This design was run with a modified .lib file in place of the original IHP SG13G2 PDK's. Gate delays, capacitances and power were changed (see the excerpt below), so these are not the results of the original IHP SG13G2. The PDK's .lef, .gds and wire RC files are unchanged.

## src/rtl/irq_pkg.sv

```systemverilog
// Shared types and constants for the interrupt controller.
package irq_pkg;

  typedef enum logic [1:0] {
    IDLE    = 2'd0,
    REQ     = 2'd1,
    SERVICE = 2'd2
  } irq_state_e;

  localparam logic [3:0] ADDR_EN        = 4'h0;
  localparam logic [3:0] ADDR_MODE      = 4'h1;
  localparam logic [3:0] ADDR_THR       = 4'h2;
  localparam logic [3:0] ADDR_PRIO_BASE = 4'h4;

  localparam int NONE_ID = 0;

endpackage

```

## src/rtl/irq_prio_arb.sv

```systemverilog
// Combinational priority arbiter: highest priority wins, lowest ID on a tie.
module irq_prio_arb
  import irq_pkg::*;
#(
  parameter int NUM_SRC = 2,
  parameter int PRIO_W  = 2,
  parameter int ID_W    = $clog2(NUM_SRC+1)
) (
  input  logic [NUM_SRC-1:0]             eligible,
  input  logic [NUM_SRC-1:0][PRIO_W-1:0] prio,
  output logic [ID_W-1:0]                win_id,
  output logic                           win_valid
);

  logic [PRIO_W-1:0] best;

  // Scan upward by ID; strict compare keeps the lower ID on equal priority.
  always_comb begin
    win_id    = ID_W'(NONE_ID);
    win_valid = 1'b0;
    best      = '0;
    for (int i = 0; i < NUM_SRC; i++) begin
      if (eligible[i] && (!win_valid || prio[i] > best)) begin
        win_valid = 1'b1;
        best      = prio[i];
        win_id    = ID_W'(i + 1);
      end
    end
  end

endmodule

```

## src/rtl/irq_controller.sv

```systemverilog
// Interrupt controller: pending/mask/priority, one registered request, claim/complete.
// Optional macro IRQ_SYNC_EN adds a 2-flop synchronizer on every interrupt input.
//
// state   | meaning
// IDLE    | nothing requested; raise a request when any source is eligible
// REQ     | irq_req=1, irq_id frozen until claim or the source becomes ineligible
// SERVICE | claimed source in service (busy=1); waits for a matching complete
module irq_controller
  import irq_pkg::*;
#(
  parameter int NUM_SRC = 2,
  parameter int PRIO_W  = 2,
  parameter int ID_W    = $clog2(NUM_SRC+1)
) (
  input  logic               clk,
  input  logic               reset,
  input  logic [NUM_SRC-1:0] interrupt,
  input  logic               cfg_we,
  input  logic [3:0]         cfg_addr,
  input  logic [31:0]        cfg_wdata,
  output logic [31:0]        cfg_rdata,
  output logic               irq_req,
  output logic [ID_W-1:0]    irq_id,
  input  logic               claim,
  input  logic               complete,
  input  logic [ID_W-1:0]    complete_id,
  output logic               busy
);

  logic [NUM_SRC-1:0]             sampled, in_q, pending, pending_d;
  logic [NUM_SRC-1:0]             en, en_d, mode, mode_d, clr, mask_d, eligible;
  logic [PRIO_W-1:0]              thr, thr_d;
  logic [NUM_SRC-1:0][PRIO_W-1:0] prio, prio_d;
  irq_state_e                     state, state_d;
  logic [ID_W-1:0]                irq_id_d, svc_id, svc_id_d, win_id;
  logic                           win_valid, req_ok;
  logic                           unused_wdata;

  assign unused_wdata = ^cfg_wdata;

`ifdef IRQ_SYNC_EN
  logic [NUM_SRC-1:0] sync1, sync2;

  // Two-flop synchronizer ahead of edge/level sampling.
  always_ff @(posedge clk or negedge reset) begin
    if (!reset) begin
      sync1 <= '0;
      sync2 <= '0;
    end else begin
      sync1 <= interrupt;
      sync2 <= sync1;
    end
  end
  assign sampled = sync2;
`else
  assign sampled = interrupt;
`endif

  // Post-write config values; REQ uses them so a disabling write drops irq_req at once.
  always_comb begin
    en_d   = en;
    mode_d = mode;
    thr_d  = thr;
    prio_d = prio;
    if (cfg_we) begin
      case (cfg_addr)
        ADDR_EN:   en_d   = cfg_wdata[NUM_SRC-1:0];
        ADDR_MODE: mode_d = cfg_wdata[NUM_SRC-1:0];
        ADDR_THR:  thr_d  = cfg_wdata[PRIO_W-1:0];
        default: begin
          for (int i = 0; i < NUM_SRC; i++)
            if (cfg_addr == ADDR_PRIO_BASE + 4'(i)) prio_d[i] = cfg_wdata[PRIO_W-1:0];
        end
      endcase
    end
  end

  // Config registers.
  always_ff @(posedge clk or negedge reset) begin
    if (!reset) begin
      en   <= '0;
      mode <= '0;
      thr  <= '0;
      prio <= '0;
    end else begin
      en   <= en_d;
      mode <= mode_d;
      thr  <= thr_d;
      prio <= prio_d;
    end
  end

  // Config readback, unmapped addresses and unused bits read 0.
  always_comb begin
    cfg_rdata = '0;
    case (cfg_addr)
      ADDR_EN:   cfg_rdata[NUM_SRC-1:0] = en;
      ADDR_MODE: cfg_rdata[NUM_SRC-1:0] = mode;
      ADDR_THR:  cfg_rdata[PRIO_W-1:0]  = thr;
      default: begin
        for (int i = 0; i < NUM_SRC; i++)
          if (cfg_addr == ADDR_PRIO_BASE + 4'(i)) cfg_rdata[PRIO_W-1:0] = prio[i];
      end
    endcase
  end

  // Eligibility of each source and whether the requested source is still eligible.
  always_comb begin
    req_ok = 1'b0;
    for (int i = 0; i < NUM_SRC; i++) begin
      eligible[i] = pending[i] && en[i] && (prio[i] > thr);
      if (irq_id == ID_W'(i + 1))
        req_ok = pending[i] && en_d[i] && (prio_d[i] > thr_d);
    end
  end

  irq_prio_arb #(.NUM_SRC(NUM_SRC), .PRIO_W(PRIO_W), .ID_W(ID_W)) u_arb (
    .eligible  (eligible),
    .prio      (prio),
    .win_id    (win_id),
    .win_valid (win_valid)
  );

  // FSM next state; claim is evaluated before any same-cycle config effect.
  always_comb begin
    state_d  = state;
    irq_id_d = irq_id;
    svc_id_d = svc_id;
    clr      = '0;
    case (state)
      IDLE: begin
        if (win_valid) begin
          state_d  = REQ;
          irq_id_d = win_id;
        end
      end
      REQ: begin
        if (claim) begin
          state_d  = SERVICE;
          svc_id_d = irq_id;
          irq_id_d = ID_W'(NONE_ID);
          for (int i = 0; i < NUM_SRC; i++) clr[i] = (irq_id == ID_W'(i + 1));
        end else if (!req_ok) begin
          state_d  = IDLE;
          irq_id_d = ID_W'(NONE_ID);
        end
      end
      SERVICE: begin
        if (complete && complete_id == svc_id) begin
          state_d  = IDLE;
          svc_id_d = ID_W'(NONE_ID);
        end
      end
      default: begin
        state_d  = IDLE;
        irq_id_d = ID_W'(NONE_ID);
        svc_id_d = ID_W'(NONE_ID);
      end
    endcase
  end

  // Pending update: edge sets (winning over claim-clear), level follows input minus in-service mask.
  always_comb begin
    for (int i = 0; i < NUM_SRC; i++) begin
      mask_d[i] = (state_d == SERVICE) && (svc_id_d == ID_W'(i + 1));
      if (mode[i]) pending_d[i] = (pending[i] && !clr[i]) || (sampled[i] && !in_q[i]);
      else         pending_d[i] = sampled[i] && !mask_d[i];
    end
  end

  // Input sample and pending registers.
  always_ff @(posedge clk or negedge reset) begin
    if (!reset) begin
      in_q    <= '0;
      pending <= '0;
    end else begin
      in_q    <= sampled;
      pending <= pending_d;
    end
  end

  // FSM state and registered IDs.
  always_ff @(posedge clk or negedge reset) begin
    if (!reset) begin
      state  <= IDLE;
      irq_id <= '0;
      svc_id <= '0;
    end else begin
      state  <= state_d;
      irq_id <= irq_id_d;
      svc_id <= svc_id_d;
    end
  end

  assign irq_req = (state == REQ);
  assign busy    = (state == SERVICE);

endmodule

```

## config.mk

```make
export PLATFORM = ihp-sg13g2
export DESIGN_NAME = irq_controller
export DESIGN_NICKNAME = d
export VERILOG_FILES = /design/src/rtl/irq_pkg.sv /design/src/rtl/irq_prio_arb.sv /design/src/rtl/irq_controller.sv
export SDC_FILE = /design/constraint.sdc
export NUM_CORES = 1
export LEC_CHECK = 0
export ABC_AREA = 1
export ABC_CLOCK_PERIOD_IN_PS = 990
export BUFFER_PORTS_ARGS = -buffer_cell sg13g2_buf_4
export CAP_MARGIN = 20
export CELL_PAD_IN_SITES_DETAIL_PLACEMENT = 0
export CELL_PAD_IN_SITES_GLOBAL_PLACEMENT = 2
export CORE_MARGIN = 20
export CORE_UTILIZATION = 25
export CTS_CLUSTER_DIAMETER = 150
export DETAILED_ROUTE_END_ITERATION = 10
export GPL_TIMING_DRIVEN = 0
export LIB_FILES = /design/modified/sg13g2_stdcell_typ_1p20V_25C.lib
export PLACE_DENSITY = 0.87
export SYNTH_ARGS = -nofsm -noshare
export SYNTH_HDL_FRONTEND = slang
export SYNTH_HIERARCHICAL = 1
export SYNTH_SLANG_ARGS = --single-unit
```

## constraint.sdc

```tcl
create_clock -name clk -period 0.99 [get_ports clk]
set_input_delay 0.198 -clock clk [delete_from_list [all_inputs] [get_ports clk]]
set_output_delay 0.198 -clock clk [all_outputs]
set_load 0.1 [all_outputs]
```

## ihp-sg13g2_excerpts/config.mk

```make
# Excerpt of ihp-sg13g2/config.mk
# The design's config.mk overrides what is set with ?=.
export DONT_USE_CELLS += \
sg13g2_lgcp_1 \
sg13g2_sighold \
sg13g2_slgcp_1 \
sg13g2_dfrbp_2
export CORE_MARGIN ?= 17.5
export PLACE_DENSITY ?= 0.65
export MIN_ROUTING_LAYER    ?= Metal2
export MAX_ROUTING_LAYER    ?= Metal5
```

## ihp-sg13g2_excerpts/tech.lef

```lef
# Excerpt of ihp-sg13g2/lef/sg13g2_tech.lef
LAYER Metal1
  TYPE ROUTING ;
  DIRECTION HORIZONTAL ;
  PITCH 0.42 ;
  WIDTH 0.16 ;
END Metal1
LAYER Metal2
  TYPE ROUTING ;
  DIRECTION VERTICAL ;
  PITCH 0.48 ;
  WIDTH 0.20 ;
END Metal2
LAYER Metal3
  TYPE ROUTING ;
  DIRECTION HORIZONTAL ;
  PITCH 0.42 ;
  WIDTH 0.20 ;
END Metal3
LAYER Metal4
  TYPE ROUTING ;
  DIRECTION VERTICAL ;
  PITCH 0.48 ;
  WIDTH 0.20 ;
END Metal4
LAYER Metal5
  TYPE ROUTING ;
  DIRECTION HORIZONTAL ;
  PITCH 0.42 ;
  WIDTH 0.20 ;
END Metal5
# Excerpt of ihp-sg13g2/lef/sg13g2_stdcell.lef
SITE CoreSite
  CLASS CORE ;
  SIZE 0.48 BY 3.78 ;
END CoreSite
```

## ihp-sg13g2_excerpts/setRC.tcl

```tcl
# Excerpt of ihp-sg13g2/setRC.tcl
# kohm/um and pF/um, for estimates until the routed wires are extracted.
set_layer_rc -layer Metal2 -resistance 2.53519E-03 -capacitance 1.69121E-04
set_layer_rc -layer Metal3 -resistance 1.54329E-03 -capacitance 1.82832E-04
set_layer_rc -layer Metal4 -resistance 6.31424E-04 -capacitance 1.66454E-04
set_layer_rc -layer Metal5 -resistance 6.84051E-04 -capacitance 8.57431E-05
set_wire_rc -signal -resistance 2.07259E-03 -capacitance 1.73072E-04
set_wire_rc -clock -resistance 2.48603E-03 -capacitance 1.44812E-04
```

## ihp-sg13g2_excerpts/modified/cells.lib

```liberty
/* modified .lib (not the original values) */
/* An excerpt, not the whole library; the values are the modified ones that the flow read. Cells:
   for some kinds of gate, the type with the most total area after synthesis of run 1. It also
   covers part of the worst setup path after synthesis of run 1. Delay tables are given for some
   arcs of that path, cut to the rows and columns near its slews and loads. Of an arc's conditions,
   only those that set its delay on the path are kept. The other tables are samples, cut to their
   first index points. Other cells, attributes and tables are omitted. */
/* /design/modified/sg13g2_stdcell_typ_1p20V_25C.lib (modified) */
library (sg13g2_stdcell_typ_1p20V_25C) {
  delay_model : table_lookup;
  capacitive_load_unit (1,pf);
  leakage_power_unit : "1pW";
  time_unit : "1ns";
  voltage_unit : "1V";
  nom_voltage : 1.2;
  power_lut_template (POWER_7x7ds1) {
    variable_1 : input_transition_time;
    variable_2 : total_output_net_capacitance;
  }
  lu_table_template (TIMING_DELAY_7x7ds1) {
    variable_1 : input_net_transition;
    variable_2 : total_output_net_capacitance;
  }
  power_lut_template (passive_POWER_7x1ds1) {
    variable_1 : input_transition_time;
  }
  cell (sg13g2_a22oi_1) {
    area : 10.8486;
    cell_leakage_power : 129.144;
    pin (Y) {
      direction : "output";
      function : "!((A1*A2)+(B1*B2))";
      timing () {
        related_pin : "B2";
        timing_sense : negative_unate;
        timing_type : combinational;
        when : "(A1 * !A2)";
        cell_rise (TIMING_DELAY_7x7ds1) {
          index_1 ("0.0186, 0.0966, 0.174");
          index_2 ("0.001, 0.0234");
          values ( \
            "0.0381239, 0.141408", \
            "0.0598403, 0.168989", \
            "0.0736321, 0.195288" \
          );
        }
      }
    }
    pin (A1) {
      direction : "input";
      capacitance : 0.00322775;
    }
    pin (A2) {
      direction : "input";
      capacitance : 0.00321952;
    }
    pin (B1) {
      direction : "input";
      capacitance : 0.00315938;
    }
    pin (B2) {
      direction : "input";
      capacitance : 0.00313601;
    }
  }
  cell (sg13g2_and2_1) {
    area : 9.072;
    cell_leakage_power : 111.464;
    pin (X) {
      direction : "output";
      function : "(A*B)";
      timing () {
        related_pin : "A";
        timing_sense : positive_unate;
        timing_type : combinational;
        cell_rise (TIMING_DELAY_7x7ds1) {
          index_1 ("0.0186, 0.0966, 0.174");
          index_2 ("0.001, 0.0234");
          values ( \
            "0.0411044, 0.0837508", \
            "0.0610621, 0.104312", \
            "0.0741588, 0.117921" \
          );
        }
      }
    }
    pin (A) {
      direction : "input";
      capacitance : 0.00371214;
    }
    pin (B) {
      direction : "input";
      capacitance : 0.00370274;
    }
  }
  cell (sg13g2_buf_1) {
    area : 7.2576;
    cell_leakage_power : 113.627;
    pin (X) {
      direction : "output";
      function : "A";
      internal_power () {
        related_pin : "A";
        rise_power (POWER_7x7ds1) {
          index_1 ("0.0186, 0.0966");
          index_2 ("0.001, 0.0234, 0.039");
          values ( \
            "0.0044001, 0.0047158, 0.0047077", \
            "0.00419115, 0.00444991, 0.00450905" \
          );
        }
      }
    }
    pin (A) {
      direction : "input";
      capacitance : 0.00339508;
    }
  }
  cell (sg13g2_buf_4) {
    area : 14.5152;
    pin (X) {
      direction : "output";
      function : "A";
      timing () {
        related_pin : "A";
        timing_sense : positive_unate;
        timing_type : combinational;
        cell_rise (TIMING_DELAY_7x7ds1) {
          index_1 ("0.0186, 0.0966");
          index_2 ("0.001, 0.0936");
          values ( \
            "0.0609419, 0.125966", \
            "0.0968033, 0.162844" \
          );
        }
      }
    }
    pin (A) {
      direction : "input";
      capacitance : 0.00555323;
    }
  }
  cell (sg13g2_dfrbpq_1) {
    area : 48.9888;
    cell_leakage_power : 515.621;
    pin (Q) {
      direction : "output";
      function : "IQ";
      timing () {
        related_pin : "CLK";
        timing_sense : non_unate;
        timing_type : rising_edge;
        cell_rise (TIMING_DELAY_7x7ds1) {
          index_1 ("0.0186, 0.0966");
          index_2 ("0.001, 0.0234, 0.039");
          values ( \
            "0.0812822, 0.115209, 0.137733", \
            "0.100819, 0.135045, 0.15763" \
          );
        }
      }
    }
    pin (CLK) {
      direction : "input";
      capacitance : 0.00329592;
      internal_power () {
        rise_power (passive_POWER_7x1ds1) {
          index_1 ("0.0186, 0.0966");
          values ( \
            "0.00651761, 0.00628969" \
          );
        }
      }
    }
    pin (D) {
      direction : "input";
      capacitance : 0.00168935;
    }
    pin (RESET_B) {
      direction : "input";
      capacitance : 0.00605313;
    }
    ff (IQ,IQN) {
      clear : "RESET_B'";
      clocked_on : "CLK";
      next_state : "D";
    }
  }
  cell (sg13g2_inv_1) {
    area : 5.4432;
    cell_leakage_power : 54.1828;
    pin (Y) {
      direction : "output";
      function : "!(A)";
      timing () {
        related_pin : "A";
        timing_sense : negative_unate;
        timing_type : combinational;
        cell_fall (TIMING_DELAY_7x7ds1) {
          index_1 ("0.0186, 0.0966, 0.174");
          index_2 ("0.001, 0.0234, 0.039");
          values ( \
            "0.0141175, 0.0512252, 0.0756917", \
            "0.0281758, 0.0836735, 0.110392", \
            "0.0357888, 0.107845, 0.139282" \
          );
        }
      }
    }
    pin (A) {
      direction : "input";
      capacitance : 0.00335492;
    }
  }
  cell (sg13g2_nand2_1) {
    area : 7.2576;
    cell_leakage_power : 52.8096;
    pin (Y) {
      direction : "output";
      function : "!(A*B)";
    }
    pin (A) {
      direction : "input";
      capacitance : 0.00328996;
    }
    pin (B) {
      direction : "input";
      capacitance : 0.00339506;
    }
  }
  cell (sg13g2_nand3_1) {
    area : 9.072;
    pin (Y) {
      direction : "output";
      function : "!(A*B*C)";
      timing () {
        related_pin : "A";
        timing_sense : negative_unate;
        timing_type : combinational;
        cell_fall (TIMING_DELAY_7x7ds1) {
          index_1 ("0.0186, 0.0966");
          index_2 ("0.039, 0.0648, 0.108");
          values ( \
            "0.226844, 0.354338, 0.567813", \
            "0.257859, 0.385657, 0.599306" \
          );
        }
      }
    }
    pin (A) {
      direction : "input";
      capacitance : 0.00328294;
    }
    pin (B) {
      direction : "input";
      capacitance : 0.00343082;
    }
    pin (C) {
      direction : "input";
      capacitance : 0.00339625;
    }
  }
  cell (sg13g2_nor2_1) {
    area : 7.2576;
    cell_leakage_power : 49.7541;
    pin (Y) {
      direction : "output";
      function : "!(A+B)";
      timing () {
        related_pin : "A";
        timing_sense : negative_unate;
        timing_type : combinational;
        cell_rise (TIMING_DELAY_7x7ds1) {
          index_1 ("0.0186, 0.0966");
          index_2 ("0.001, 0.0234");
          values ( \
            "0.0318804, 0.131417", \
            "0.0498641, 0.15507" \
          );
        }
      }
    }
    pin (A) {
      direction : "input";
      capacitance : 0.00389207;
    }
    pin (B) {
      direction : "input";
      capacitance : 0.0037364;
    }
  }
  cell (sg13g2_o21ai_1) {
    area : 9.072;
    cell_leakage_power : 77.2504;
    pin (Y) {
      direction : "output";
      function : "!((A1+A2)*B1)";
      timing () {
        related_pin : "A1";
        timing_sense : negative_unate;
        timing_type : combinational;
        cell_rise (TIMING_DELAY_7x7ds1) {
          index_1 ("0.0186, 0.0966");
          index_2 ("0.001, 0.0234, 0.039");
          values ( \
            "0.0367628, 0.122995, 0.182041", \
            "0.0524416, 0.140818, 0.20002" \
          );
        }
      }
      internal_power () {
        related_pin : "B1";
        rise_power (POWER_7x7ds1) {
          index_1 ("0.0186, 0.0966, 0.174");
          index_2 ("0.001, 0.0234, 0.039");
          values ( \
            "0.00124282, 0.0016197, 0.00161411", \
            "0.00113027, 0.00144649, 0.00147509", \
            "0.00123908, 0.00134034, 0.0014404" \
          );
        }
      }
    }
    pin (A1) {
      direction : "input";
      capacitance : 0.00465274;
    }
    pin (A2) {
      direction : "input";
      capacitance : 0.00461003;
    }
    pin (B1) {
      direction : "input";
      capacitance : 0.00442929;
    }
  }
  cell (sg13g2_or2_1) {
    area : 9.072;
    pin (X) {
      direction : "output";
      function : "(A+B)";
      timing () {
        related_pin : "A";
        timing_sense : positive_unate;
        timing_type : combinational;
        cell_rise (TIMING_DELAY_7x7ds1) {
          index_1 ("0.0186, 0.0966, 0.174");
          index_2 ("0.001, 0.0234");
          values ( \
            "0.028747, 0.0623939", \
            "0.0477005, 0.0816143", \
            "0.0599235, 0.0942806" \
          );
        }
      }
    }
    pin (A) {
      direction : "input";
      capacitance : 0.00259219;
    }
    pin (B) {
      direction : "input";
      capacitance : 0.00241198;
    }
  }
  cell (sg13g2_or4_1) {
    area : 14.5152;
    cell_leakage_power : 148.931;
    pin (X) {
      direction : "output";
      function : "(A+B+C+D)";
    }
    pin (A) {
      direction : "input";
      capacitance : 0.00271724;
    }
    pin (B) {
      direction : "input";
      capacitance : 0.00262201;
    }
    pin (C) {
      direction : "input";
      capacitance : 0.00258761;
    }
    pin (D) {
      direction : "input";
      capacitance : 0.0025014;
    }
  }
  cell (sg13g2_tielo) {
    area : 7.2576;
    cell_leakage_power : 47.4354;
    pin (L_LO) {
      direction : "output";
      function : "0";
    }
  }
  cell (sg13g2_xor2_1) {
    area : 14.5152;
    cell_leakage_power : 164.487;
    pin (X) {
      direction : "output";
      function : "(A^B)";
      timing () {
        related_pin : "A";
        timing_sense : non_unate;
        timing_type : combinational;
        cell_rise (TIMING_DELAY_7x7ds1) {
          index_1 ("0.0186, 0.0966");
          index_2 ("0.001, 0.0234, 0.039");
          values ( \
            "0.0499173, 0.162067, 0.238878", \
            "0.0742387, 0.190202, 0.267263" \
          );
        }
      }
    }
    pin (A) {
      direction : "input";
      capacitance : 0.008503;
    }
    pin (B) {
      direction : "input";
      capacitance : 0.0076007;
    }
  }
}
```

# results with the modified .lib
Yosys cells after proc, flatten, opt, wreduce, memory -nomap -nowiden
Cells that the tools add are included.
{ "op_classes": {"order_cmp": 5, "n_eq_ne": 14, "muxes": 34, "n_bitwise": 1, "n_reduce_logical": 33} }
{ "op_table": {"columns": ["cell", "n"], "rows": [
  ["2-to-1 mux 2 bit", 21],
  ["case mux 2 bit (3 select lines)", 4],
  ["logical AND 1 bit", 18],
  ["greater-than comparator 2 bit", 5],
  ["equality test 2 bit (second input constant)", 4],
  ["equality test 4 x 3 -> 1 bit (second input constant)", 2],
  ["2-to-1 mux 4 bit", 2],
  ["logical NOT 1 bit", 7],
  ["2-to-1 mux 1 bit", 7],
  ["equality test 2 x 1 -> 1 bit (second input constant)", 3],
  ["equality test 4 x 1 -> 1 bit (second input constant)", 1],
  ["equality test 4 x 2 -> 1 bit (second input constant)", 1],
  ["logical NOT 4 bit", 1],
  ["logical OR 1 bit", 3],
  ["!= test 3 bit (second input constant)", 1],
  ["AND reduction 3 bit", 1],
  ["OR reduction 3 bit", 1],
  ["equality test 2 bit", 1],
  ["logical NOT 2 bit", 1],
  ["!= test 2 x 1 -> 1 bit (second input constant)", 1],
  ["AND reduction 2 bit", 1],
  ["inverter 1 bit", 1]
]} }
{ "word_totals": {"regBits": 20, "inputBits": 45, "elab_cells": 97} }

Depth between registers and ports, before layout
Gate-level depths: netlist of run 1.
{ "depth": {"depth_word": 16, "mapped_depth": 11, "depth_no_buf": 11} }

Modules after synthesis
Netlist of run 1, hierarchy kept.
{ "modules_own_cells": {"columns": ["mod", "n_inst", "cells_each", "area_per_inst_um2", "seq_area_each_um2"], "rows": [
  ["irq_controller", 1, 206, 2543.6, 979.8],
  ["irq_prio_arb", 1, 9, 79.8, 0.0]
]} }

Worst setup path after synthesis of run 1
No wires, ideal clock.
{ "synth_timing": {"kind": "input to output", "startpoint": "in cfg_addr[2]", "endpoint": "out cfg_rdata[0]", "arrival_ns": 0.979, "t_required_ns": 0.792, "path_slack_ns": -0.187, "cell_stages": 6, "path_buffers": 1, "cell_sequence": "or2_1 -> buf_4 -> or2_2 -> inv_1 -> a22oi_1 -> nand3_1"} }
{ "synth_between": {"elab_chain_cells": 4, "elab_cells_between_ends": 8, "classes_between": "4 x eq/ne; 3 x mux; 1 x reduce/logical"} }
{ "synth_rtl": {"columns": ["item", "line", "source"], "rows": [
  ["from (decl)", "irq_controller.sv:19", "input logic [3:0] cfg_addr,"],
  ["equality test 4 x 3 -> 1 bit", "irq_controller.sv:102", "if (cfg_addr == ADDR_PRIO_BASE + 4'(i)) cfg_rdata[PRIO_W-1:0] = prio[i];"],
  ["2-to-1 mux 2 bit (2 in series)", "irq_controller.sv:102", null],
  ["case mux 2 bit (3 select lines) *", "irq_controller.sv:96", "case (cfg_addr)"],
  ["to (decl)", "irq_controller.sv:21", "output logic [31:0] cfg_rdata,"]
]} }
Every way passes the cells marked *; elsewhere a longest branch is shown, timed or not.

Worst setup path after layout of run 1
{ "layout_timing": {"startpoint": "in cfg_addr[3]", "endpoint": "out cfg_rdata[0]"} }
Same word-level chain as after synthesis.

Use of the excerpt's cells after synthesis of run 1
{ "synth_cells_by_type": {"columns": ["lib_cell", "n", "total_area_um2"], "rows": [
  ["dfrbpq_1", 20, 979.8],
  ["o21ai_1", 28, 254.0],
  ["buf_1", 30, 217.7],
  ["nor2_1", 24, 174.2],
  ["inv_1", 28, 152.4],
  ["nand2_1", 20, 145.2],
  ["or4_1", 8, 116.1],
  ["a22oi_1", 6, 65.1],
  ["nand3_1", 5, 45.4],
  ["or2_1", 5, 45.4],
  ["buf_4", 3, 43.5],
  ["and2_1", 3, 27.2],
  ["xor2_1", 1, 14.5],
  ["tielo", 1, 7.3],
  ["other types (12)", 33, 335.7],
  ["all cells", 215, 2623.4]
]} }

Worst setup path after synthesis of run 1, arc by arc
No wires, ideal clock.
{ "synth_path_start": {"kind": "input to output", "input_arrival_ns": 0.1980} }
{ "synth_arcs": {"columns": ["lib_cell", "pins", "edges", "input_transition_ns", "load_pF", "cell_delay_ns", "out_arrival_ns"], "rows": [
  ["or2_1", "A to X", "rise to rise", 0.0000, 0.0058, 0.0314, 0.2294],
  ["buf_4", "A to X", "rise to rise", 0.0173, 0.0321, 0.0821, 0.3115],
  ["or2_2", "A to X", "rise to rise", 0.0418, 0.0158, 0.0521, 0.3636],
  ["inv_1", "A to Y", "rise to fall", 0.0236, 0.0061, 0.0238, 0.3874],
  ["a22oi_1", "B2 to Y", "fall to rise", 0.0186, 0.0033, 0.0488, 0.4362],
  ["nand3_1", "A to Y", "rise to fall", 0.0535, 0.1000, 0.5424, 0.9786]
]} }
{ "synth_path_end": {"arrival_ns": 0.9786, "t_required_ns": 0.7920, "path_slack_ns": -0.1866} }

# results with the modified .lib
==> impl_metrics.ini, run 1 <==
[run_status]
outcome = complete, no violations

[logic_synthesis]
synth_area_leaders = dfrbpq_1 (37%), o21ai_1 (9.7%), buf_1 (8.3%)
syn_inst = 215
synth.avg_cell_area_um2 = 12.2
synth.cell_area_um2 = 2620
yosys_most_used_dff = dfrbpq_1
synth-seq-cells = 20
synth_common_cells = buf_1 (30), inv_1 (28), o21ai_1 (28), nor2_1 (24)
synth.most_common_cell = buf_1
yosysTopAreaCellShare = 0.373
synth_top_area_cell = dfrbpq_1
synth_cell_types = 26
ys.warnings.count = 4
synth_seq_area_share = 0.373

[clock_tree]
clock-sinks = 20
ctsRootBufferMaster = buf_4
clk_pin_slew_ns = 0.03
ctsHoldBuffers = 0
h-tree-depth = 2
clockBufferDepth = 2
cts_tree = done
clk_latency_ns = 0.17
cts_made_buffers = 5

[timing]
period_needed_ns = 0.956
timing.max_slew.rel_slack = 0.912
rsz0062_at_grt = false
maxSlewViolCount = 0
period_share = 0.966
drv_fanout = 0
max_freq_mhz = 1050
setup-violations-final = 0
fin_skew_ns = 0.00143
tightest_slew_ns = 0.220
finalHoldViolations = 0
finalWorstSetupSlack_ns = 0.0339

[route]
wl_metal3_mm = 2.30
wl_per_cell_um = 20.2
wirelength_mm = 5.56
vias_per_cell = 4.85
vias = 1333
drc_errors = 0
drt-metal2-wl_mm = 3.17
first_pass_iters = 4
ant_nets = 0
wl_metal4_um = 96
drt_iter0_drc = 146

[worst_setup_path]
max_stage_delay_ns = 0.15
crit_fanout = 6
worstPathArrival_ns = 0.76
crit_path_end_kind = primary output
cp.required_ns = 0.79
rr_worst_depth = 9
critPathLaunchType = primary input
crit_slowest_cell = nand3_1
critPathKind = in2out
crit_path_cell_trace = buf_4 -> or2_1 -> or2_2 -> inv_2 -> a22oi_1 -> nand3_1 -> buf_8

[grt]
grt.busiest_layer = Metal2
grt_use_metal3 = 0.0631
grt-ovfl-total = 0
grt_use_metal2 = 0.102
grt_pass1_vias = 1432
grtUsageTotal = 0.0402
grt_pass1_wl_mm = 8.98
grt_util_metal4 = 0
grt_max_degree = 9
antenna_found_initial = 0

[die]
rows = 26
core_um2 = 10000
io_pins = 81
dieArea_um2 = 20300
floorplan.initialDensity = 0.261
die_h_um = 142
die_w_um = 142
taps = 0

[min_path]
hp-class = in2reg
hold_path_depth = 1

[cells_and_area]
drive_above_1_share = 0.160
fin_nets = 322
diodes = 0
synthToLayoutAreaGrowth_pct = 23.7
stdcell_area_um2 = 3250

[placed_design]
dpl_cell_area_um2 = 3190
dp_hpwl_mm = 4.76
portBuffers = 20
gp_congestion = 0.506
dp_slack_ns = -0.122

[run]
cap_violations = 0

[power_and_ir_drop]
powerDensity_nw_per_um2 = 691
power.leakage_nw = 358
vdd_drop_max_mv = 7.23
[stage by stage]
| step | TNS [ns] | total power, mW | util | std cells | hold slack (ns) |
|---|---|---|---|---|---|
| global route | 0 | 2.39 | 0.323 | 275 | 0.0839 |
| floorplan | -0.366 | 1.69 | - | 244 | 0.167 |
| detailed placement | -0.469 | 1.92 | 0.317 | 269 | 0.182 |
| finish | 0 | 2.24 | 0.323 | 275 | 0.0987 |
| global placement | -0.0179 | 1.91 | 0.314 | 264 | 0.181 |
| CTS | 0 | 2.27 | 0.327 | 276 | 0.0917 |
[layout by cell type (no fill, tap or decap), types with 5 or more instances in the layout]
cell type	count
a22oi_1	6
nand2b_1	5
a21oi_1	7
nor2_1	22
buf_4	25
nand2_1	20
o21ai_1	28
nand3_1	5
tielo	30
or4_1	8
dfrbpq_1	20
inv_1	27
nor2_2	5
buf_1	38
[worst max-delay path, delay by kind of cell]
family	cells	cell delay (ns)
and+or+nand+nor	3	0.27
AOI/OAI and AO/OA	1	0.08
buffers and inverters	3	0.21
[sequential cells by signal (all words and copies together) (netlist names)]
register  count
prio          4
en            2
in_q          2
irq_id        2
mode          2
pending       2
state         2
svc_id        2
thr           2
[routing by layer]
metal | part of all wire | up-vias
Metal5 | 0 | -
Metal4 | 0.017 | 0
Metal3 | 0.41 | 20
Metal2 | 0.57 | 544
Metal1 | - | 769
[final cells by class]
type / count / area [µm²]
inverters: 31 / 180
flip-flops and latches: 20 / 980
clock buffers: 5 / 72.6
fillers: 712 / 6800
repair buffers: 28 / 357
tie cells: 30 / 218
multi-input cells: 130 / 1210
plain buffers: 31 / 232
[path summary, 6_finish.rpt]
kind,start,end,slack [ns]
setup / recovery,cfg_addr[3],cfg_rdata[0],0.03
hold / removal,interrupt[1],in_q[1],0.1
setup reg to reg,thr[1],irq_id[0],0.19
hold reg to reg,irq_id[1],irq_id[1],0.19
max in group asynchronous,reset,irq_id[0],0.40
min in group asynchronous,reset,state[1],0.34
[cell families after synthesis]
family / share of synthesized area
simple gates: 0.299
flops: 0.373
compound gates: 0.151
xor+xnor: 0.00553
other cells: 0.00277
buf+inv: 0.167
[report_power, final]
part	internal, mW	switching, mW
registers	0.775	0.128
clock network	0.143	0.190
logic	0.221	0.786
total	1.14	1.10
[repair_timing]
item / CTS / global route
setup endpoints to repair: 2 / 2
gates resized for setup: 4 / 1
pin swaps: 4 / 4
setup buffers: 3 / 1
(Power assumes the default switching activity.)
==> run 2, diff against run 1 <==
--- a/config.mk
+++ b/config.mk
@@ -11,7 +11,6 @@
 export CAP_MARGIN = 20
 export CELL_PAD_IN_SITES_DETAIL_PLACEMENT = 0
 export CELL_PAD_IN_SITES_GLOBAL_PLACEMENT = 2
-export CORE_MARGIN = 20
 export CORE_UTILIZATION = 25
 export CTS_CLUSTER_DIAMETER = 150
 export DETAILED_ROUTE_END_ITERATION = 10
# results with the modified .lib
==> run 2 against run 1 <==
Fmax down 1.1%. Worst setup slack got worse by 0.011 ns. Non-clock buffer count stayed put. Core utilization increased by 0.91 points. Worst hold slack worse by 0.0064 ns. Global-route usage grew 0.30 points. Sequential share of layout area is 0.69 points lower. Final area is 2.3% higher. Critical endpoint unchanged. Cell count stayed put. Combinational power barely moved. Clock skew hardly changed. Power up 1.6%.
==> impl_metrics.ini, run 2 (synthesized netlist as in run 1, its figures left out) <==
[min_path]
hp-class = in2reg

[cells_and_area]
diodes = 0
drive_above_1_share = 0.160
final_cell_mix = buf_1 (37), tielo (30), o21ai_1 (28), inv_1 (27), buf_4 (23)
largest_register_ffs = 4
fill_cells = 694
synthToLayoutAreaGrowth_pct = 26.6
layout_commonest_cell = buf_1
fin_util = 0.332
fin_nets = 322
regMostFlops = prio

[power_and_ir_drop]
vdd_drop_max_mv = 7.04
power.leakage_nw = 355
powerDensity_nw_per_um2 = 686

[die]
die_h_um = 137
taps = 0
die_w_um = 137
rows = 26
floorplan.initialDensity = 0.262
io_pins = 81
dieArea_um2 = 18900
core_um2 = 10000

[timing]
finalHoldViolations = 0
setup-violations-final = 0
max_freq_mhz = 1030
maxSlewViolCount = 0
tightest_slew_ns = 0.232
drv_fanout = 0
holdWs_ns = 0.0924
timing.max_slew.rel_slack = 0.907
period_needed_ns = 0.967
period_share = 0.976
rsz0062_at_grt = true
fin_skew_ns = 0.00179

[route]
drt_iter0_drc = 127
vias_per_cell = 4.96
wl_per_cell_um = 20.5
first_pass_iters = 4
wirelength_mm = 5.65
vias = 1365
ant_nets = 0
drc_errors = 0

[worst_setup_path]
worstPathArrival_ns = 0.77
critPathLaunchType = primary input
crit_path_cell_trace = buf_16 -> or2_1 -> buf_8 -> or2_2 -> inv_2 -> a22oi_1 -> nand3_1 -> buf_8
cp.required_ns = 0.79
critPathTopFamily = buffers and inverters
crit_fanout = 7
crit_slowest_cell = nand3_1
crit_path_end_kind = primary output
path_buf_inv = 4
critPathMostFrequentCell = buf_8
max_stage_delay_ns = 0.14
critPathKind = in2out

[grt]
grtUsageTotal = 0.0432
grt_pass1_wl_mm = 9.05
antenna_found_initial = 0
grt_max_degree = 9
grt-ovfl-total = 0
grt_pass1_vias = 1446

[clock_tree]
cts_tree = done
h-tree-depth = 2
clk_pin_slew_ns = 0.04
ctsRootBufferMaster = buf_4
ctsHoldBuffers = 0
clk_latency_ns = 0.17
clockBufferDepth = 2
clock-sinks = 20
cts_made_buffers = 5

[run_status]
outcome = complete, no violations

[run]
cap_violations = 0

[placed_design]
dp_hpwl_mm = 4.68
gp_congestion = 0.494
portBuffers = 20
==> run 2: power by group <==
| part | internal (mW) | total (mW) | switching (mW) |
|---|---|---|---|
| clock network | 0.144 | 0.351 | 0.207 |
| logic | 0.232 | 1.03 | 0.795 |
| registers | 0.775 | 0.902 | 0.127 |
| total | 1.15 | 2.28 | 1.13 |
==> run 2: repair_timing <==
action / 4_1_cts / 5_1_grt
cloned: 0 / 0
setup buffers: 1 / 2
pin swaps: 4 / 5
endpoints found under the hold margin: 0 / 0
gates resized for setup: 4 / 4
endpoints found under the setup margin: 2 / 1
==> run 2: cell type report <==
class,count,area (µm²),area share
Buffer,31,232,0.0699
Clock buffer,5,72.6,0.0218
Multi-Input combinational cell,130,1200,0.363
Tie cell,30,218,0.0655
Inverter,31,180,0.0541
Sequential cell,20,980,0.295
Timing Repair Buffer,28,435,0.131
==> run 2: path summary, 6_finish.rpt <==
kind / from / to / slack (ns) / cells after the start
max in group asynchronous: reset / prio[3] / 0.39 / 3
min in group asynchronous: reset / state[0] / 0.33 / 2
hold / removal: interrupt[0] / in_q[0] / 0.09 / 1
hold reg to reg: irq_id[1] / irq_id[1] / 0.19 / 2
setup / recovery: cfg_addr[3] / cfg_rdata[0] / 0.02 / 8
setup reg to reg: thr[1] / irq_id[1] / 0.19 / 9
==> run 2: per-stage QoR <==
step	TNS [ns]	instance area (µm²)	cells	worst slack, ns	total power [mW]
after detailed placement	-0.434	3190	269	-0.117	1.92
final	0	3320	275	0.0233	2.28
after global routing	-0.00799	3320	275	-0.00799	2.44
after floorplan	-0.366	2860	244	-0.183	1.69
after global placement	-0.0202	3150	264	-0.0106	1.91
after CTS	0	3270	274	0.000555	2.29
==> run 2: worst register-to-register path, delay by kind of cell (launching register included) <==
kind | cells | stage delay, ns
buffers and inverters | 3 | 0.16
and+or+nand+nor | 3 | 0.26
AOI/OAI and AO/OA | 3 | 0.22
DFF | 1 | 0.11
==> run 2: metal layers <==
layer	global-route usage	vias up	wire, µm
Metal1	-	772	-
Metal2	0.119	575	3280
Metal3	0.0610	18	2290
Metal4	0	0	80
Metal5	0	-	0
==> run 3, diff against run 2 <==
--- a/config.mk
+++ b/config.mk
@@ -16,7 +16,7 @@
 export DETAILED_ROUTE_END_ITERATION = 10
 export GPL_TIMING_DRIVEN = 0
 export LIB_FILES = /design/modified/sg13g2_stdcell_typ_1p20V_25C.lib
-export PLACE_DENSITY = 0.87
+export PLACE_DENSITY = 0.75
 export SYNTH_ARGS = -nofsm -noshare
 export SYNTH_HDL_FRONTEND = slang
 export SYNTH_HIERARCHICAL = 1
# results with the modified .lib
==> run 3 against run 2 <==
Final area up 1.4%. Critical endpoint unchanged. Core utilization up 0.45 points. First-iteration DRC count down 26%. Fmax down 0.37%. Combinational power about the same. Power down 0.74%. Wire length down 3.0%.
==> impl_metrics.ini, run 3 (synthesized netlist as in run 1, its figures left out) <==
[clock_tree]
cts_made_buffers = 5
clockBufferDepth = 2
ctsRootBufferMaster = buf_4
clock-sinks = 20
h-tree-depth = 2
clk_latency_ns = 0.17
clk_pin_slew_ns = 0.03
cts_tree = done

[die]
floorplan.initialDensity = 0.262
taps = 0
die_w_um = 137
core_um2 = 10000
dieArea_um2 = 18900
io_pins = 81
rows = 26
die_h_um = 137

[power_and_ir_drop]
seq_power_share = 0.398
powerDensity_nw_per_um2 = 672
power.net_switching_mw = 1.11
p_clk_frac = 0.150
power_mw = 2.26
power.leakage_nw = 352
combPwrFrac = 0.452
intPower_mw = 1.15
p_sw_frac = 0.490
vdd_drop_max_mv = 4.73

[grt]
grt-ovfl-total = 0
grt_pass1_wl_mm = 9.01
grt_pass1_vias = 1508
grtUsageTotal = 0.0426
antenna_found_initial = 0
grt_max_degree = 9

[timing]
drv_fanout = 0
fin_skew_ns = 0.00285
period_needed_ns = 0.970
rsz0062_at_grt = true
max_freq_mhz = 1030
holdWs_ns = 0.0985
maxSlewViolCount = 0
finalHoldViolations = 0
period_share = 0.980
tightest_slew_ns = 0.225
timing.max_slew.rel_slack = 0.910
setup-violations-final = 0

[route]
first_pass_iters = 4
drt_iter0_drc = 94
vias = 1323
drc_errors = 0
vias_per_cell = 4.74
ant_nets = 0
wl_per_cell_um = 19.6
wirelength_mm = 5.48

[worst_setup_path]
crit_path_end_kind = primary output
critPathLaunchType = primary input
rr_worst_depth = 9
critPathKind = in2out
r2r_slack_ns = 0.22
cp.required_ns = 0.79
regToRegEndpoint = irq_id[0]
r2r_start = thr[1]
worstPathArrival_ns = 0.77
crit_fanout = 8

[placed_design]
dp_hpwl_mm = 4.66
portBuffers = 20
gp_congestion = 0.495

[cells_and_area]
layout_commonest_cell = buf_1
fin_nets = 326
fin_util = 0.337
largest_register_ffs = 4
final_cell_mix = buf_1 (39), tielo (30), o21ai_1 (28), inv_1 (27), buf_4 (24)
regMostFlops = prio
drive_above_1_share = 0.172
synthToLayoutAreaGrowth_pct = 28.4
diodes = 0

[min_path]
hold_path_depth = 1
min-delay-start = interrupt[1]
worst_hold_path.endpoint = in_q[1]
hp-class = in2reg

[run]
cap_violations = 0

[run_status]
outcome = complete, no violations
run 3: cell count changes in the layout (fill, tap and decap cells not counted):
cell	change
or2_1	-2
buf_2	+1
inv_4	+1
or2_2	+2
buf_4	+1
inv_2	-1
buf_1	+2
run 3: final cells by class:
cell class                      instances  area (µm²)
Fill cell                             709        6630
Buffer                                 31         232
Tie cell                               30         218
Multi-Input combinational cell        130        1210
Sequential cell                        20         980
Timing Repair Buffer                   32         474
Clock buffer                            5        72.6
Inverter                               31         183
run 3: what timing repair did:
action | in CTS | in global routing
hold buffers | 0 | 0
cloned | 0 | 0
pin swaps | 4 | 6
setup buffers | 1 | 6
endpoints found under the setup margin | 2 | 3
resized for setup | 6 | 6
endpoints found under the hold margin | 0 | 0
run 3: metal layers:
metal | share of wire | routed length [µm] | track usage | vias to the layer above
Metal1 | - | - | - | 779
Metal5 | 0 | 0 | 0 | -
Metal2 | 0.57 | 3130 | 0.115 | 533
Metal3 | 0.42 | 2280 | 0.0626 | 11
Metal4 | 0.013 | 72 | 0 | 0
run 3: metrics by stage:
| stage | cells | instance area [µm²] | TNS (ns) | setup WS (ns) |
|---|---|---|---|---|
| 2_1_floorplan | 244 | 2860 | -0.366 | -0.183 |
| 3_3_place_gp | 264 | 3150 | -0.0598 | -0.0404 |
| 3_5_place_dp | 269 | 3190 | -0.510 | -0.128 |
| 4_1_cts | 274 | 3290 | 0 | 0.0111 |
| 5_1_grt | 279 | 3370 | -0.0185 | -0.0102 |
| 6_report | 279 | 3370 | 0 | 0.0198 |
run 3: power groups by stage:
| stage | combinational (mW) | sequential (mW) | clock (mW) |
|---|---|---|---|
| after global routing | 1.12 | 0.924 | 0.398 |
| after detailed placement | 1.01 | 0.911 | 0 |
| after CTS | 1.02 | 0.904 | 0.357 |
| final | 1.02 | 0.900 | 0.340 |
| after floorplan | 0.737 | 0.951 | 0 |
| after global placement | 1.01 | 0.910 | 0 |
run 3: worst max path at each step:
stage / from / end / slack (ns)
CTS: cfg_addr[2] / cfg_rdata[0] / 0.01
global route: cfg_addr[2] / cfg_rdata[0] / -0.01
floorplan: cfg_addr[3] / cfg_rdata[0] / -0.18
finish: cfg_addr[3] / cfg_rdata[0] / 0.02
global placement: cfg_addr[3] / irq_id[0] / -0.04
detailed placement: cfg_addr[3] / irq_id[0] / -0.13
run 3: critical path, stage by stage:
cell	delay [ns]
buf_16	0.04
or2_2	0.06
buf_16	0.06
or2_2	0.05
inv_4	0.02
a22oi_1	0.08
nand3_1	0.14
buf_8	0.12
